File: config.mk
export PLATFORM = ihp-sg13g2
export DESIGN_NAME = rr_arbiter_16
export DESIGN_NICKNAME = d
export VERILOG_FILES = /design/src/rtl/rr_arbiter_16.sv
export SDC_FILE = /design/constraint.sdc
export NUM_CORES = 1
export LEC_CHECK = 0
export BUFFER_PORTS_ARGS = -buffer_cell sg13g2_buf_4
export CAP_MARGIN = 20
export CORE_ASPECT_RATIO = 0.75
export CORE_MARGIN = 20
export CORE_UTILIZATION = 40
export DETAILED_ROUTE_END_ITERATION = 8
export HOLD_SLACK_MARGIN = 0.08
export PLACE_DENSITY = 0.57
export SYNTH_ARGS = -nofsm -noshare
export SYNTH_HDL_FRONTEND = slang
export SYNTH_SLANG_ARGS = --single-unit
File: constraint.sdc
create_clock -name clk -period 2.1 [get_ports clk]
set_input_delay 0.105 -clock clk [delete_from_list [all_inputs] [get_ports clk]]
set_output_delay 0.105 -clock clk [all_outputs]
set_load 0.02 [all_outputs]
File: src/rtl/rr_arbiter_16.sv
// -----------------------------------------------------------------------------
// rr_arbiter_16
//   Round-robin arbiter sharing one resource among 16 requesters. A winner is
//   found combinationally from the current request vector, starting one past
//   the last owner, and registered as a one-hot grant plus its 4-bit index.
//   The owner keeps the grant until it drops its request. On release, the
//   next winner is granted on the same edge, so there is no idle cycle.
//
//   Optional feature (macro GRANT_TIMEOUT_EN): a hold counter forces a
//   one-cycle revoke when the owner exceeds HOLD_MAX cycles while others wait.
//   Without the macro, grants are held indefinitely and timeout_o is 0.
//
// Ports
//   clk        rising-edge clock
//   rst_n      asynchronous active-low reset
//   req        request vector, bit i = requester i (level, held while owning)
//   arb_en     1 allows new grants; 0 blocks new grants, never revokes
//   gnt        registered one-hot grant, zero when no grant
//   gnt_idx    registered index of current/last owner
//   gnt_valid  registered, 1 when gnt is nonzero
//   timeout_o  one-cycle pulse on a forced revoke
// -----------------------------------------------------------------------------
module rr_arbiter_16 #(
   parameter int unsigned HOLD_MAX = 16
) (
   input  logic        clk,
   input  logic        rst_n,
   input  logic [15:0] req,
   input  logic        arb_en,
   output logic [15:0] gnt,
   output logic [3:0]  gnt_idx,
   output logic        gnt_valid,
   output logic        timeout_o
);

   if (HOLD_MAX < 2 || HOLD_MAX > 255) begin : g_bad_hold
      $error("rr_arbiter_16: HOLD_MAX must be in 2..255");
   end

   typedef enum logic [1:0] {
      IDLE   = 2'd0,
      GRANT  = 2'd1
`ifdef GRANT_TIMEOUT_EN
      ,
      REVOKE = 2'd2
`endif
   } state_t;

   state_t      state_q;
   logic [15:0] gnt_q;
   logic [3:0]  idx_q;
   logic        vld_q;
   logic        to_q;
   logic [3:0]  ptr_q;

`ifdef GRANT_TIMEOUT_EN
   localparam logic [7:0] HOLD_LAST = 8'(HOLD_MAX - 1);
   logic [7:0]  cnt_q;
   logic        others_req;
   assign others_req = |(req & ~(16'(1) << idx_q));
`endif

   // Returns {found, index}: first set bit of r searching base+1 upward with
   // wrap-around; base itself is checked last.
   function automatic logic [4:0] rr_pick(input logic [15:0] r, input logic [3:0] base);
      logic [4:0] res;
      logic [3:0] idx;
      res = '0;
      // Walk from farthest to nearest so the nearest set bit is written last.
      for (int i = 16; i >= 1; i--) begin
         idx = base + 4'(i);
         if (r[idx]) res = {1'b1, idx};
      end
      return res;
   endfunction

   // While granted, the owner is about to become the pointer on release, so
   // searching from the owner gives the no-bubble handover its correct start.
   logic [3:0] search_base;
   logic [4:0] pick;
   logic       pick_vld;
   logic [3:0] pick_idx;

   assign search_base = (state_q == GRANT) ? idx_q : ptr_q;
   assign pick        = rr_pick(req, search_base);
   assign pick_vld    = pick[4];
   assign pick_idx    = pick[3:0];

   always_ff @(posedge clk or negedge rst_n) begin
      if (!rst_n) begin
         state_q <= IDLE;
         gnt_q   <= '0;
         idx_q   <= '0;
         vld_q   <= 1'b0;
         to_q    <= 1'b0;
         ptr_q   <= 4'd15;
`ifdef GRANT_TIMEOUT_EN
         cnt_q   <= '0;
`endif
      end else begin
         to_q <= 1'b0;
         case (state_q)
            GRANT: begin
               if (!req[idx_q]) begin
                  ptr_q <= idx_q;
                  if (arb_en && pick_vld) begin
                     gnt_q   <= 16'(1) << pick_idx;
                     idx_q   <= pick_idx;
                     vld_q   <= 1'b1;
                     state_q <= GRANT;
`ifdef GRANT_TIMEOUT_EN
                     cnt_q   <= '0;
`endif
                  end else begin
                     gnt_q   <= '0;
                     vld_q   <= 1'b0;
                     state_q <= IDLE;
                  end
               end
`ifdef GRANT_TIMEOUT_EN
               else if (cnt_q == HOLD_LAST && others_req) begin
                  // Owner overstayed while others wait: drop for one cycle.
                  gnt_q   <= '0;
                  vld_q   <= 1'b0;
                  to_q    <= 1'b1;
                  ptr_q   <= idx_q;
                  state_q <= REVOKE;
               end else if (cnt_q != HOLD_LAST) begin
                  cnt_q <= cnt_q + 8'd1;
               end
`endif
            end
            // IDLE and the revoke cycle both arbitrate afresh from ptr_q.
            default: begin
               if (arb_en && pick_vld) begin
                  gnt_q   <= 16'(1) << pick_idx;
                  idx_q   <= pick_idx;
                  vld_q   <= 1'b1;
                  state_q <= GRANT;
`ifdef GRANT_TIMEOUT_EN
                  cnt_q   <= '0;
`endif
               end else begin
                  gnt_q   <= '0;
                  vld_q   <= 1'b0;
                  state_q <= IDLE;
               end
            end
         endcase
      end
   end

   assign gnt       = gnt_q;
   assign gnt_idx   = idx_q;
   assign gnt_valid = vld_q;
   assign timeout_o = to_q;

endmodule
---- After elaboration in Yosys (flattened, before gate mapping) ----
Index checks and enable logic that the tools add are counted.
word-level totals
  flip-flop bits (word level) ............. 27
  input port bits ......................... 19
  output and inout bits ................... 22
  word-level logic and storage cells ...... 106
operators by class
  add/sub/neg operators ................... 15
  magnitude comparators ................... 17
  equal/unequal tests ..................... 2
  shifts and indexed selects .............. 1
  multiplexer cells ....................... 63
  bitwise logic cells ..................... 1
  reduce and logical (&&, ||, !) cells .... 2
operator list
  operator              count
  $lt 4x5->1 const B    17
  $mux 5                16
  $bmux 1 s4            17
  $mux 16               3
  $add 4x4->4 const B   8
  $mux 1                21
  $add 4x3->4 const B   4
  $mux 4                4
  $shl 1x4->16 const A  1
  $add 4x2->4 const B   2
  $add 4x1->4 const B   1
  $mux 2                2
  $eq 2x1->1 const B    1
  $ne 2x2->1 const B    1
  $reduce_and 2->1      1
  $logic_and 1x1->1     1
  $not 1->1             1

---- Depth between registers and ports, before layout ----
Gate-level depths: netlist of run 1.
  word-level depth ........................ 24
  gate-level depth with buffers ........... 19
  gate-level depth less buffers ........... 11

---- Worst setup path after synthesis of run 1 ----
OpenSTA, ideal clock, no wires.
  path kind ............................... register -> register
  start point ............................. reg, netlist name gnt_valid
  end point ............................... reg gnt_q[12] (netlist: gnt[12])
  library setup time ...................... 123 ps
  arrival time ............................ 2244 ps
  required time ........................... 1977 ps
  slack ................................... -267 ps
  stages on the path, launching flop included .. 18
  buffers on the path ..................... 6
  clock period less this slack ............ 2367 ps
  cells stage by stage .................... dfrbpq_1 buf_8 buf_8 nand2_2 and2_1 buf_8 xnor2_1 mux4_1 buf_4 nor3_1 nand3_1 or4_1 and3_1 buf_2 o21ai_1 or2_1 buf_1 o21ai_1
RTL lines
  item                    line  source
  end signal: assignment  107   gnt_q <= 16'(1) << pick_idx;
  end signal: assignment  136   gnt_q <= 16'(1) << pick_idx;
  end: declaration        50    logic [15:0] gnt_q;

==> qor.csv, run 1 <==
stage,metric,value,unit
grt,largest net degree at the start of global routing,9,
worst_setup_path,WS Path Type,reg2reg,
run_status,failing checks,negative setup slack,
clock_network,clk sinks,25,
detailed_routing,WL Metal2,10190,um
clock_network,clk slew on worst S/H paths,0.03,ns
grt,GRT Resource Usage Total,0.08957,
logic_synthesis,synth warn,1,
job,max capacitance violation total,0,
floorplanning,Die ar.,31230,um2
detailed_routing,Antenna Nets Post-Route,0,
grt,Metal3 Use GR,0.1550,
worst_setup_path,Worst EP required,2.11,ns
sta,minimum clock period,2.440,ns
worst_setup_path,crit path launch type,flop,
logic_synthesis,Synth Instances,525,
sta,Fin Hold WS,0.1692,ns
floorplanning,FP Rows,30,
grt,global-route wire length before repair,32300,um
min_path,Min-Delay Path Class,in2async,
detailed_routing,DR pass1 iterations,5,
logic_synthesis,Synth Flop Type,dfrbpq_1,
logic_synthesis,Yosys reg bits,25,
grt,gr ovfl total,0,
run_status,outcome,"complete, but fails checks",
logic_synthesis,Mean Syn Cell Area,14.18,um2
detailed_routing,Initial DRC Count,287,
detailed_routing,Final Routed Wirelength,21630,um
place,placed cell area,9130,um2
logic_synthesis,unique cell type count in the Yosys netlist,37,
grt,Metal2 Use GR,0.2085,
logic_synthesis,post-synth net total,544,
clock_network,worst-skew pair later-pin latency,0.15,ns
worst_setup_path,RR Startpoint,gnt_valid,
layout,Final Net Count,770,
detailed_routing,Avg Vias per Cell,6.431,
layout,Antenna Cells,0,
clock_network,TritonCTS Buffers,5,
sta,Worst-Margin Slew,0.2644,ns
layout,area grow syn2layout,32.11,%
layout,share of cells above drive strength 1,0.2021,
layout,Post-Layout Cell Count,752,
floorplanning,Core ar.,17800,um2
clock_network,CTS Buffer Depth,2,
logic_synthesis,synthesized area,7443,um2
sta,fin worst setup slack,-0.3405,ns
floorplanning,Initial Utilization,0.4181,
sta,max_slew headroom,0.8946,
worst_setup_path,crit path from,gnt_valid,
worst_setup_path,Worst Setup End Kind,flop,
grt,initial antenna violation count,0,
sta,Setup TNS,-5.622,ns
sta,final hold vios,0,
detailed_routing,per-cell routed wire length,28.77,um
floorplanning,Vert. Die Dim,158.1,um
floorplanning,die width,197.5,um
clock_network,Root Driver,buf_8,
place,Placed Cells,700,
worst_setup_path,data arrival time of the worst path,2.45,ns
sta,final worst-path cycle share,1.162,
clock_network,"Hold-fix buffers, CTS",0,
sta,Setup Skew,0.003765,ns
detailed_routing,routed wl Metal3,10340,um
sta,RSZ-0062 raised after global routing,true,
grt,GR peak layer,Metal2,
layout,fin area,9832,um2
sta,max-slew violation count,0,
detailed_routing,vias post-DR,4836,
sta,Finish-stage setup viols,21,
floorplanning,n_taps,0,
place,Final HPWL DP,17330,um
sta,fmax,409.8,MHz
detailed_routing,Metal4 wire length,1098,um
grt,vias in the first global route,4862,
clock_network,TritonCTS clock tree,done,
floorplanning,IO Pins,41,
place,port buffer count,39,
clock_network,H-tree depth,2,
detailed_routing,# DRC,0,
place,GPL Wtd Cong,0.5395,
grt,Metal4 usage,0.001476,
logic_synthesis,register area share after synthesis,0.1646,
worst_setup_path,crit-path max FO,8,
sta,max-fanout violation count,0,
## cell usage in the layout (no fill, tap or decap), types with 8 or more instances in the layout
cell,count
buf_4,44
buf_1,181
mux2_1,25
a221oi_1,19
mux4_1,40
xnor2_1,14
inv_1,36
o21ai_1,54
a21o_1,13
buf_8,31
or2_1,8
buf_2,36
a22oi_1,12
nand2b_1,8
nor3_1,8
nor2_1,21
nand2_2,10
nand3_1,12
and2_1,13
nand2_1,47
a21oi_1,33
dfrbpq_1,23
## layout make-up
type,instances,area [um2]
clock buffer,5,117.9
clock inverter,3,16.33
fill,1049,7967
inverter,35,194.1
multi-input combinational,396,5376
sequential,25,1228
tie,1,7.258
timing repair buffer,287,2892
## critical path, cell delays in order (launching register included)
cell	delay, ns
dfrbpq_2	0.22
or2_1	0.10
and2_2	0.13
buf_8	0.11
buf_1	0.10
mux4_1	0.25
buf_1	0.09
mux4_1	0.24
nor2b_2	0.12
nor4_2	0.10
o21ai_1	0.11
a221oi_1	0.19
o21ai_1	0.16
buf_1	0.11
nand2b_1	0.10
buf_8	0.10
o21ai_1	0.08
## state kept, by name (all words and copies together), names as in the netlist
register and cells:
gnt_valid 1, ptr_q 4, gnt 16, gnt_idx 4
## through the flow
stage | util | worst slack (ns)
after floorplan | - | -0.1746
after global placement | 0.5129 | -0.3204
after detailed placement | 0.5129 | -0.3255
after CTS | 0.5377 | -0.2557
after global routing | 0.5524 | -0.4983
final | 0.5524 | -0.3405
## cell usage after synthesis (all sizes together) (13+ instances only)
cell | number | area share
buf | 68 | 0.10
nand2 | 57 | 0.059
o21ai | 54 | 0.066
a21oi | 40 | 0.049
mux4 | 40 | 0.20
inv | 35 | 0.026
mux2 | 26 | 0.063
dfrbpq | 25 | 0.16
nor2 | 25 | 0.025
a221oi | 19 | 0.037
and2 | 16 | 0.020
xnor2 | 14 | 0.027
a21o | 13 | 0.022
## worst paths after layout
kind                                    to  slack, ns  depth (start not counted)
worst max-delay path                gnt[4]      -0.34                         16
worst min-delay path               gnt[14]       0.17                          1
worst max register to register      gnt[4]      -0.34                         16
worst min register to register      gnt[6]       0.29                          2
max in group asynchronous       gnt_idx[1]       1.37                          3
min in group clk                 gnt_valid       0.19                          2
## cell families (layout without fill, tap and decap cells)
group / Yosys count / after routing / synth area share
other cells: 1 / 1 / 0.0009752
buf+inv: 103 / 330 / 0.1299
simple gates: 177 / 177 / 0.2150
mux: 66 / 66 / 0.2682
compound gates: 138 / 138 / 0.1921
xor+xnor: 15 / 15 / 0.02926
flops: 25 / 25 / 0.1646
## routing by layer
layer / part of all wire / up-vias
Metal5: 0.00042 / -
Metal4: 0.051 / 2
Metal3: 0.48 / 192
Metal2: 0.47 / 2231
Metal1: - / 2411
## what timing repair did
| item | in CTS | in global routing |
|---|---|---|
| endpoints found under the setup margin | 20 | 21 |
| endpoints found under the hold margin | 0 | 0 |
| resized for setup | 19 | 33 |
| setup buffers | 31 | 21 |
| pin swaps | 23 | 35 |
Power of run 1 is not shown: default switching activity piles up to over one toggle a cycle in this logic, so the estimate is an artifact.
==> inputs of run 2 (changes only) <==
--- a/config.mk
+++ b/config.mk
@@ -9,10 +9,11 @@
 export CAP_MARGIN = 20
 export CORE_ASPECT_RATIO = 0.75
 export CORE_MARGIN = 20
-export CORE_UTILIZATION = 40
+export CORE_UTILIZATION = 57
 export DETAILED_ROUTE_END_ITERATION = 8
+export GPL_ROUTABILITY_DRIVEN = 0
 export HOLD_SLACK_MARGIN = 0.08
-export PLACE_DENSITY = 0.57
+export PLACE_DENSITY = 0.77
 export SYNTH_ARGS = -nofsm -noshare
 export SYNTH_HDL_FRONTEND = slang
 export SYNTH_SLANG_ARGS = --single-unit
==> run 2 against run 1 <==
Against the previous run: register-to-register slack barely moved; first-iteration DRC count rose by 90%; critical path depth stayed put; utilization up 24 points; highest routed layer unchanged; critical path type unchanged; hold slack worse by 0.056 ns; the flow still finishes with violations (negative setup slack).
==> qor.csv, run 2 (synthesis results as in run 1) <==
stage,metric,value,unit
run_status,outcome,"complete, but fails checks",
run_status,failing checks,negative setup slack,
sta,RSZ-0062 raised after global routing,true,
detailed_routing,routed wl Metal3,9385,um
detailed_routing,Antenna Nets Post-Route,0,
grt,largest net degree at the start of global routing,9,
sta,max-fanout violation count,0,
worst_setup_path,Critical Path Stages,16,
layout,sequential cell area,1230,um2
worst_setup_path,worst-path cell chain,buf_8 > nand2_2 > nand2_2 > buf_8 > mux4_1 > buf_1 > mux4_1 > buf_1 > a21o_1 > a21oi_2 > a221oi_1 > o21ai_1 > a221oi_1 > buf_2 > nand2b_2 > o21ai_1,
grt,global-route wire length before repair,31850,um
worst_setup_path,Worst EP required,2.16,ns
clock_network,TritonCTS Buffers,5,
grt,GR peak layer,Metal2,
floorplanning,Initial Utilization,0.5988,
layout,most frequent cells in the layout,"177 x buf_1, 54 x o21ai_1, 52 x buf_4, 48 x nand2_1, 47 x buf_2",
floorplanning,Core ar.,12430,um2
worst_setup_path,cell family with most CP delay,compound AO/OA/AOI/OAI gates,
sta,final worst-path cycle share,1.168,
floorplanning,n_taps,0,
clock_network,CTS Buffer Depth,2,
worst_setup_path,WS Path Type,reg2reg,
worst_setup_path,Worst Path Buf+Inv,5,
sta,Finish-stage setup viols,21,
worst_setup_path,Worst Setup End Kind,flop,
grt,vias in the first global route,4800,
sta,Setup Skew,0.004231,ns
grt,Metal3 Use GR,0.1810,
detailed_routing,# DRC,0,
layout,"commonest non-fill, non-tap cell in the layout",buf_1,
worst_setup_path,RR Startpoint,gnt_valid,
detailed_routing,Metal4 wire length,2157,um
clock_network,clk sinks,25,
clock_network,H-tree depth,2,
worst_setup_path,crit-path max FO,7,
min_path,Min-Delay Path Class,in2async,
floorplanning,Die ar.,23890,um2
grt,Metal2 Use GR,0.2768,
worst_setup_path,max incr delay on CP,0.28,ns
layout,Antenna Cells,0,
grt,Metal4 usage,0.007704,
detailed_routing,vias post-DR,5195,
detailed_routing,per-cell routed wire length,28.50,um
layout,area grow syn2layout,31.50,%
sta,max_slew headroom,0.8907,
clock_network,TritonCTS clock tree,done,
layout,area of the multi-input gates,5398,um2
sta,max-slew violation count,0,
sta,fmax,407.9,MHz
worst_setup_path,Worst Reg-to-Reg Cells,16,
sta,minimum clock period,2.452,ns
detailed_routing,Final Routed Wirelength,21550,um
floorplanning,FP Rows,25,
layout,fill count,514,
sta,Fin Hold WS,0.1128,ns
grt,initial antenna violation count,0,
detailed_routing,WL Metal2,9984,um
place,Final HPWL DP,16550,um
clock_network,Root Driver,buf_4,
grt,GRT Resource Usage Total,0.1138,
worst_setup_path,"Slowest-stage cell, CP",mux4_1,
worst_setup_path,crit path from,gnt_valid,
floorplanning,Vert. Die Dim,139.0,um
detailed_routing,Initial DRC Count,546,
layout,Final Net Count,774,
sta,Worst-Margin Slew,0.2741,ns
layout,max reg flops,16,
sta,final hold vios,0,
floorplanning,die width,171.9,um
worst_setup_path,data arrival time of the worst path,2.51,ns
clock_network,worst-skew pair later-pin latency,0.19,ns
clock_network,clk slew on worst S/H paths,0.05,ns
detailed_routing,Avg Vias per Cell,6.872,
worst_setup_path,crit path launch type,flop,
sta,fin worst setup slack,-0.3518,ns
job,max capacitance violation total,0,
layout,share of cells above drive strength 1,0.2209,
floorplanning,IO Pins,41,
grt,gr ovfl total,0,
place,port buffer count,39,
place,Place WS,-0.4029,ns
detailed_routing,DR pass1 iterations,5,
[run 2: worst reg2reg max path: stages (launching register included)]
cell	delay, ns
dfrbpq_2	0.22
buf_8	0.10
nand2_2	0.04
nand2_2	0.11
buf_8	0.12
mux4_1	0.28
buf_1	0.10
mux4_1	0.22
buf_1	0.11
a21o_1	0.11
a21oi_2	0.09
a221oi_1	0.17
o21ai_1	0.08
a221oi_1	0.20
buf_2	0.16
nand2b_2	0.10
o21ai_1	0.12
[run 2: timing repair]
item / CTS / global route
cloned: 0 / 0
setup buffers: 34 / 25
gates resized for setup: 37 / 23
setup endpoints to repair: 21 / 21
pin swaps: 31 / 26
hold buffers: 0 / 0
[run 2: cell type report]
cell class	instances	area share
multi-input cells	396	0.5515
clock buffers	5	0.007416
repair buffers	291	0.2927
inverters	35	0.02021
flip-flops and latches	25	0.1257
clock inverters	3	0.001669
tie cells	1	0.0007416
[run 2: per-stage QoR]
stage / TNS (ns) / std cells / util / area [um2]
2_1_floorplan: -2.203 / 525 / - / 7512
3_3_place_gp: -4.614 / 693 / 0.7239 / 8998
3_5_place_dp: -6.802 / 693 / 0.7239 / 8998
6_report: -6.214 / 756 / 0.7874 / 9787
4_1_cts: -3.285 / 731 / 0.7620 / 9471
5_1_grt: -8.106 / 756 / 0.7874 / 9787
[run 2: layer usage]
| layer | share of wire | up-vias |
|---|---|---|
| Metal1 | - | 2427 |
| Metal4 | 0.10 | 4 |
| Metal2 | 0.46 | 2389 |
| Metal3 | 0.44 | 375 |
| Metal5 | 0.00097 | - |
[run 2: path summary, 6_finish.rpt]
check	slack, ns	end
worst max-delay path	-0.35	gnt[1]
worst min-delay path	0.11	gnt[7]
worst max register to register	-0.35	gnt[1]
worst min register to register	0.29	gnt[10]
max in group asynchronous	1.68	gnt[4]
min in group clk	0.16	gnt_valid
Power of run 2 is left out for the same reason.
==> inputs of run 3 (changes only) <==
--- a/config.mk
+++ b/config.mk
@@ -5,11 +5,12 @@
 export SDC_FILE = /design/constraint.sdc
 export NUM_CORES = 1
 export LEC_CHECK = 0
+export ABC_AREA = 1
 export BUFFER_PORTS_ARGS = -buffer_cell sg13g2_buf_4
 export CAP_MARGIN = 20
 export CORE_ASPECT_RATIO = 0.75
 export CORE_MARGIN = 20
-export CORE_UTILIZATION = 57
+export CORE_UTILIZATION = 55
 export DETAILED_ROUTE_END_ITERATION = 8
 export GPL_ROUTABILITY_DRIVEN = 0
 export HOLD_SLACK_MARGIN = 0.08
==> constraint.sdc (replaced) <==
create_clock -name clk -period 2.1 [get_ports clk]
set_input_delay 0.21 -clock clk [delete_from_list [all_inputs] [get_ports clk]]
set_output_delay 0.21 -clock clk [all_outputs]
set_load 0.02 [all_outputs]
==> run 3 against run 2 <==
Against the previous run: the flow still finishes with violations (negative setup slack); clock skew shrank 0.00063 ns; critical path depth increased by 15; first-iteration DRC count decreased by 39%; global-route usage shrank 0.75 points; cell count grew 1.9%; fmax shrank 1.5%; register-to-register slack worse by 0.04 ns; sequential share of layout area increased by 3.0 points; synthesized area down 25%.
==> qor.csv, run 3 <==
stage,metric,value,unit
clock_network,TritonCTS Buffers,5,
logic_synthesis,unique cell type count in the Yosys netlist,29,
worst_setup_path,data arrival time of the worst path,2.57,ns
logic_synthesis,Mean Syn Cell Area,10.51,um2
floorplanning,Initial Utilization,0.5779,
grt,GRT Resource Usage Total,0.1063,
worst_setup_path,Worst EP required,2.18,ns
floorplanning,Core ar.,9620,um2
worst_setup_path,WS Path Type,reg2reg,
logic_synthesis,synthesized area,5559,um2
layout,"commonest non-fill, non-tap cell in the layout",buf_1,
sta,final hold vios,0,
layout,Antenna Cells,0,
worst_setup_path,crit-path max FO,7,
sta,minimum clock period,2.488,ns
detailed_routing,DR pass1 iterations,5,
worst_setup_path,max incr delay on CP,0.25,ns
grt,vias in the first global route,4005,
sta,RSZ-0062 raised after global routing,true,
sta,Finish-stage setup viols,21,
logic_synthesis,Synth Flop Type,dfrbpq_1,
detailed_routing,Avg Vias per Cell,5.960,
floorplanning,die width,156.1,um
layout,area grow syn2layout,41.48,%
worst_setup_path,"Slowest-stage cell, CP",dfrbpq_2,
logic_synthesis,post-synth net total,548,
logic_synthesis,register area share after synthesis,0.2203,
sta,final worst-path cycle share,1.185,
min_path,Min-Delay Path Class,in2async,
grt,global-route wire length before repair,24600,um
worst_setup_path,Worst path most repeated cell,nand2_2,
run_status,outcome,"complete, but fails checks",
sta,max-slew violation count,0,
sta,max-fanout violation count,0,
place,placed cell area,7065,um2
floorplanning,IO Pins,41,
sta,fmax,401.9,MHz
place,port buffer count,39,
detailed_routing,Antenna Nets Post-Route,0,
detailed_routing,Initial DRC Count,333,
grt,gr ovfl total,0,
logic_synthesis,synth warn,1,
place,Place WS,-0.3160,ns
logic_synthesis,Synth top area share,0.2258,
floorplanning,Vert. Die Dim,127.1,um
layout,most frequent cells in the layout,"180 x buf_1, 137 x nand2_1, 82 x nand3_1, 69 x nand2_2, 48 x buf_4",
clock_network,worst-skew pair later-pin latency,0.19,ns
floorplanning,Die ar.,19830,um2
grt,largest net degree at the start of global routing,9,
sta,fin worst setup slack,-0.3883,ns
grt,Metal4 usage,0.002364,
worst_setup_path,crit path launch type,flop,
detailed_routing,# DRC,0,
layout,Final Net Count,788,
clock_network,clk sinks,25,
sta,max_slew headroom,0.8894,
grt,GR peak layer,Metal2,
worst_setup_path,Worst Setup End Kind,flop,
place,Final HPWL DP,12660,um
sta,Setup Skew,0.003601,ns
grt,Metal2 Use GR,0.2634,
worst_setup_path,Worst Path Buf+Inv,7,
grt,Metal3 Use GR,0.1711,
run_status,failing checks,negative setup slack,
logic_synthesis,"area leader, netlist",nand2_1,
floorplanning,FP Rows,22,
layout,fin area,7865,um2
job,max capacitance violation total,0,
clock_network,clk slew on worst S/H paths,0.05,ns
logic_synthesis,Synth top cells by count,"173 x nand2_1, 82 x nand3_1, 44 x inv_1",
worst_setup_path,cell family with most CP delay,simple AND/OR/NAND/NOR gates,
clock_network,Root Driver,buf_4,
clock_network,CTS Buffer Depth,2,
layout,max reg flops,16,
grt,initial antenna violation count,0,
logic_synthesis,top-count cell post-synth,nand2_1,
logic_synthesis,main area contributors after synthesis,"nand2_1 23%, dfrbpq_1 22%, nand3_1 13%, nand2_2 6.5%, a21oi_1 6.4%",
detailed_routing,Final Routed Wirelength,17110,um
layout,share of cells above drive strength 1,0.2481,
logic_synthesis,Yosys reg bits,25,
detailed_routing,per-cell routed wire length,22.21,um
detailed_routing,vias post-DR,4589,
logic_synthesis,Synth Instances,529,
clock_network,TritonCTS clock tree,done,
clock_network,H-tree depth,2,
sta,Worst-Margin Slew,0.2774,ns
floorplanning,n_taps,0,
==> run 3: final cells by class <==
cell class              instances  area, um2
fillers                       392       1755
clock buffers                   5      72.58
flip-flops and latches         25       1228
tie cells                       1      7.258
multi-input cells             434       3939
clock inverters                 3      16.33
repair buffers                251       2286
inverters                      51      315.7
==> run 3: final timing paths <==
path / slack, ns / startpoint / cells after the start / to
setup / recovery: -0.39 / gnt_valid / 31 / gnt[6]
hold / removal: 0.23 / rst_n / 1 / ptr_q[1]
min in group clk: 0.30 / gnt[9] / 2 / gnt[9]
hold reg to reg: 0.30 / gnt[9] / 2 / gnt[9]
setup reg to reg: -0.39 / gnt_valid / 31 / gnt[6]
max in group asynchronous: 1.36 / rst_n / 3 / gnt[13]
==> run 3: layer usage <==
metal   wire length (um)  vias to the layer above
Metal3              7349                      320
Metal4              1650                        7
Metal5                34                        -
Metal2              8070                     2065
Metal1                 -                     2197
==> run 3: cell families after synthesis <==
family	share of synthesized area
other cells	0.001305
xor+xnor	0.02089
compound gates	0.1221
simple gates	0.5290
buf+inv	0.1064
flops	0.2203
==> run 3: repair_timing <==
action / CTS / global route
pin swaps: 33 / 38
setup buffers: 33 / 26
hold buffers: 0 / 0
gates resized for setup: 22 / 55
endpoints found under the hold margin: 0 / 0
setup endpoints to repair: 21 / 21
==> run 3: through the flow <==
step	setup TNS (ns)	util	cells	hold WS, ns
final	-7.334	0.8176	770	0.2323
after global routing	-11.19	0.8176	770	0.2216
after CTS	-5.094	0.7771	745	0.2264
after detailed placement	-5.508	0.7344	704	0.2882
after global placement	-4.252	0.7344	704	0.2873
after floorplan	-0.9844	-	529	0.2899
==> run 3: worst register-to-register path: cells and delay by family (launching register included) <==
kind | cells | stage delay, ns
DFF | 1 | 0.25
buffers and inverters | 7 | 0.66
xor gates and xnor gates | 1 | 0.12
AOI/OAI and AO/OA | 2 | 0.25
and+or+nand+nor | 21 | 1.12
Power of run 3 is left out for the same reason.
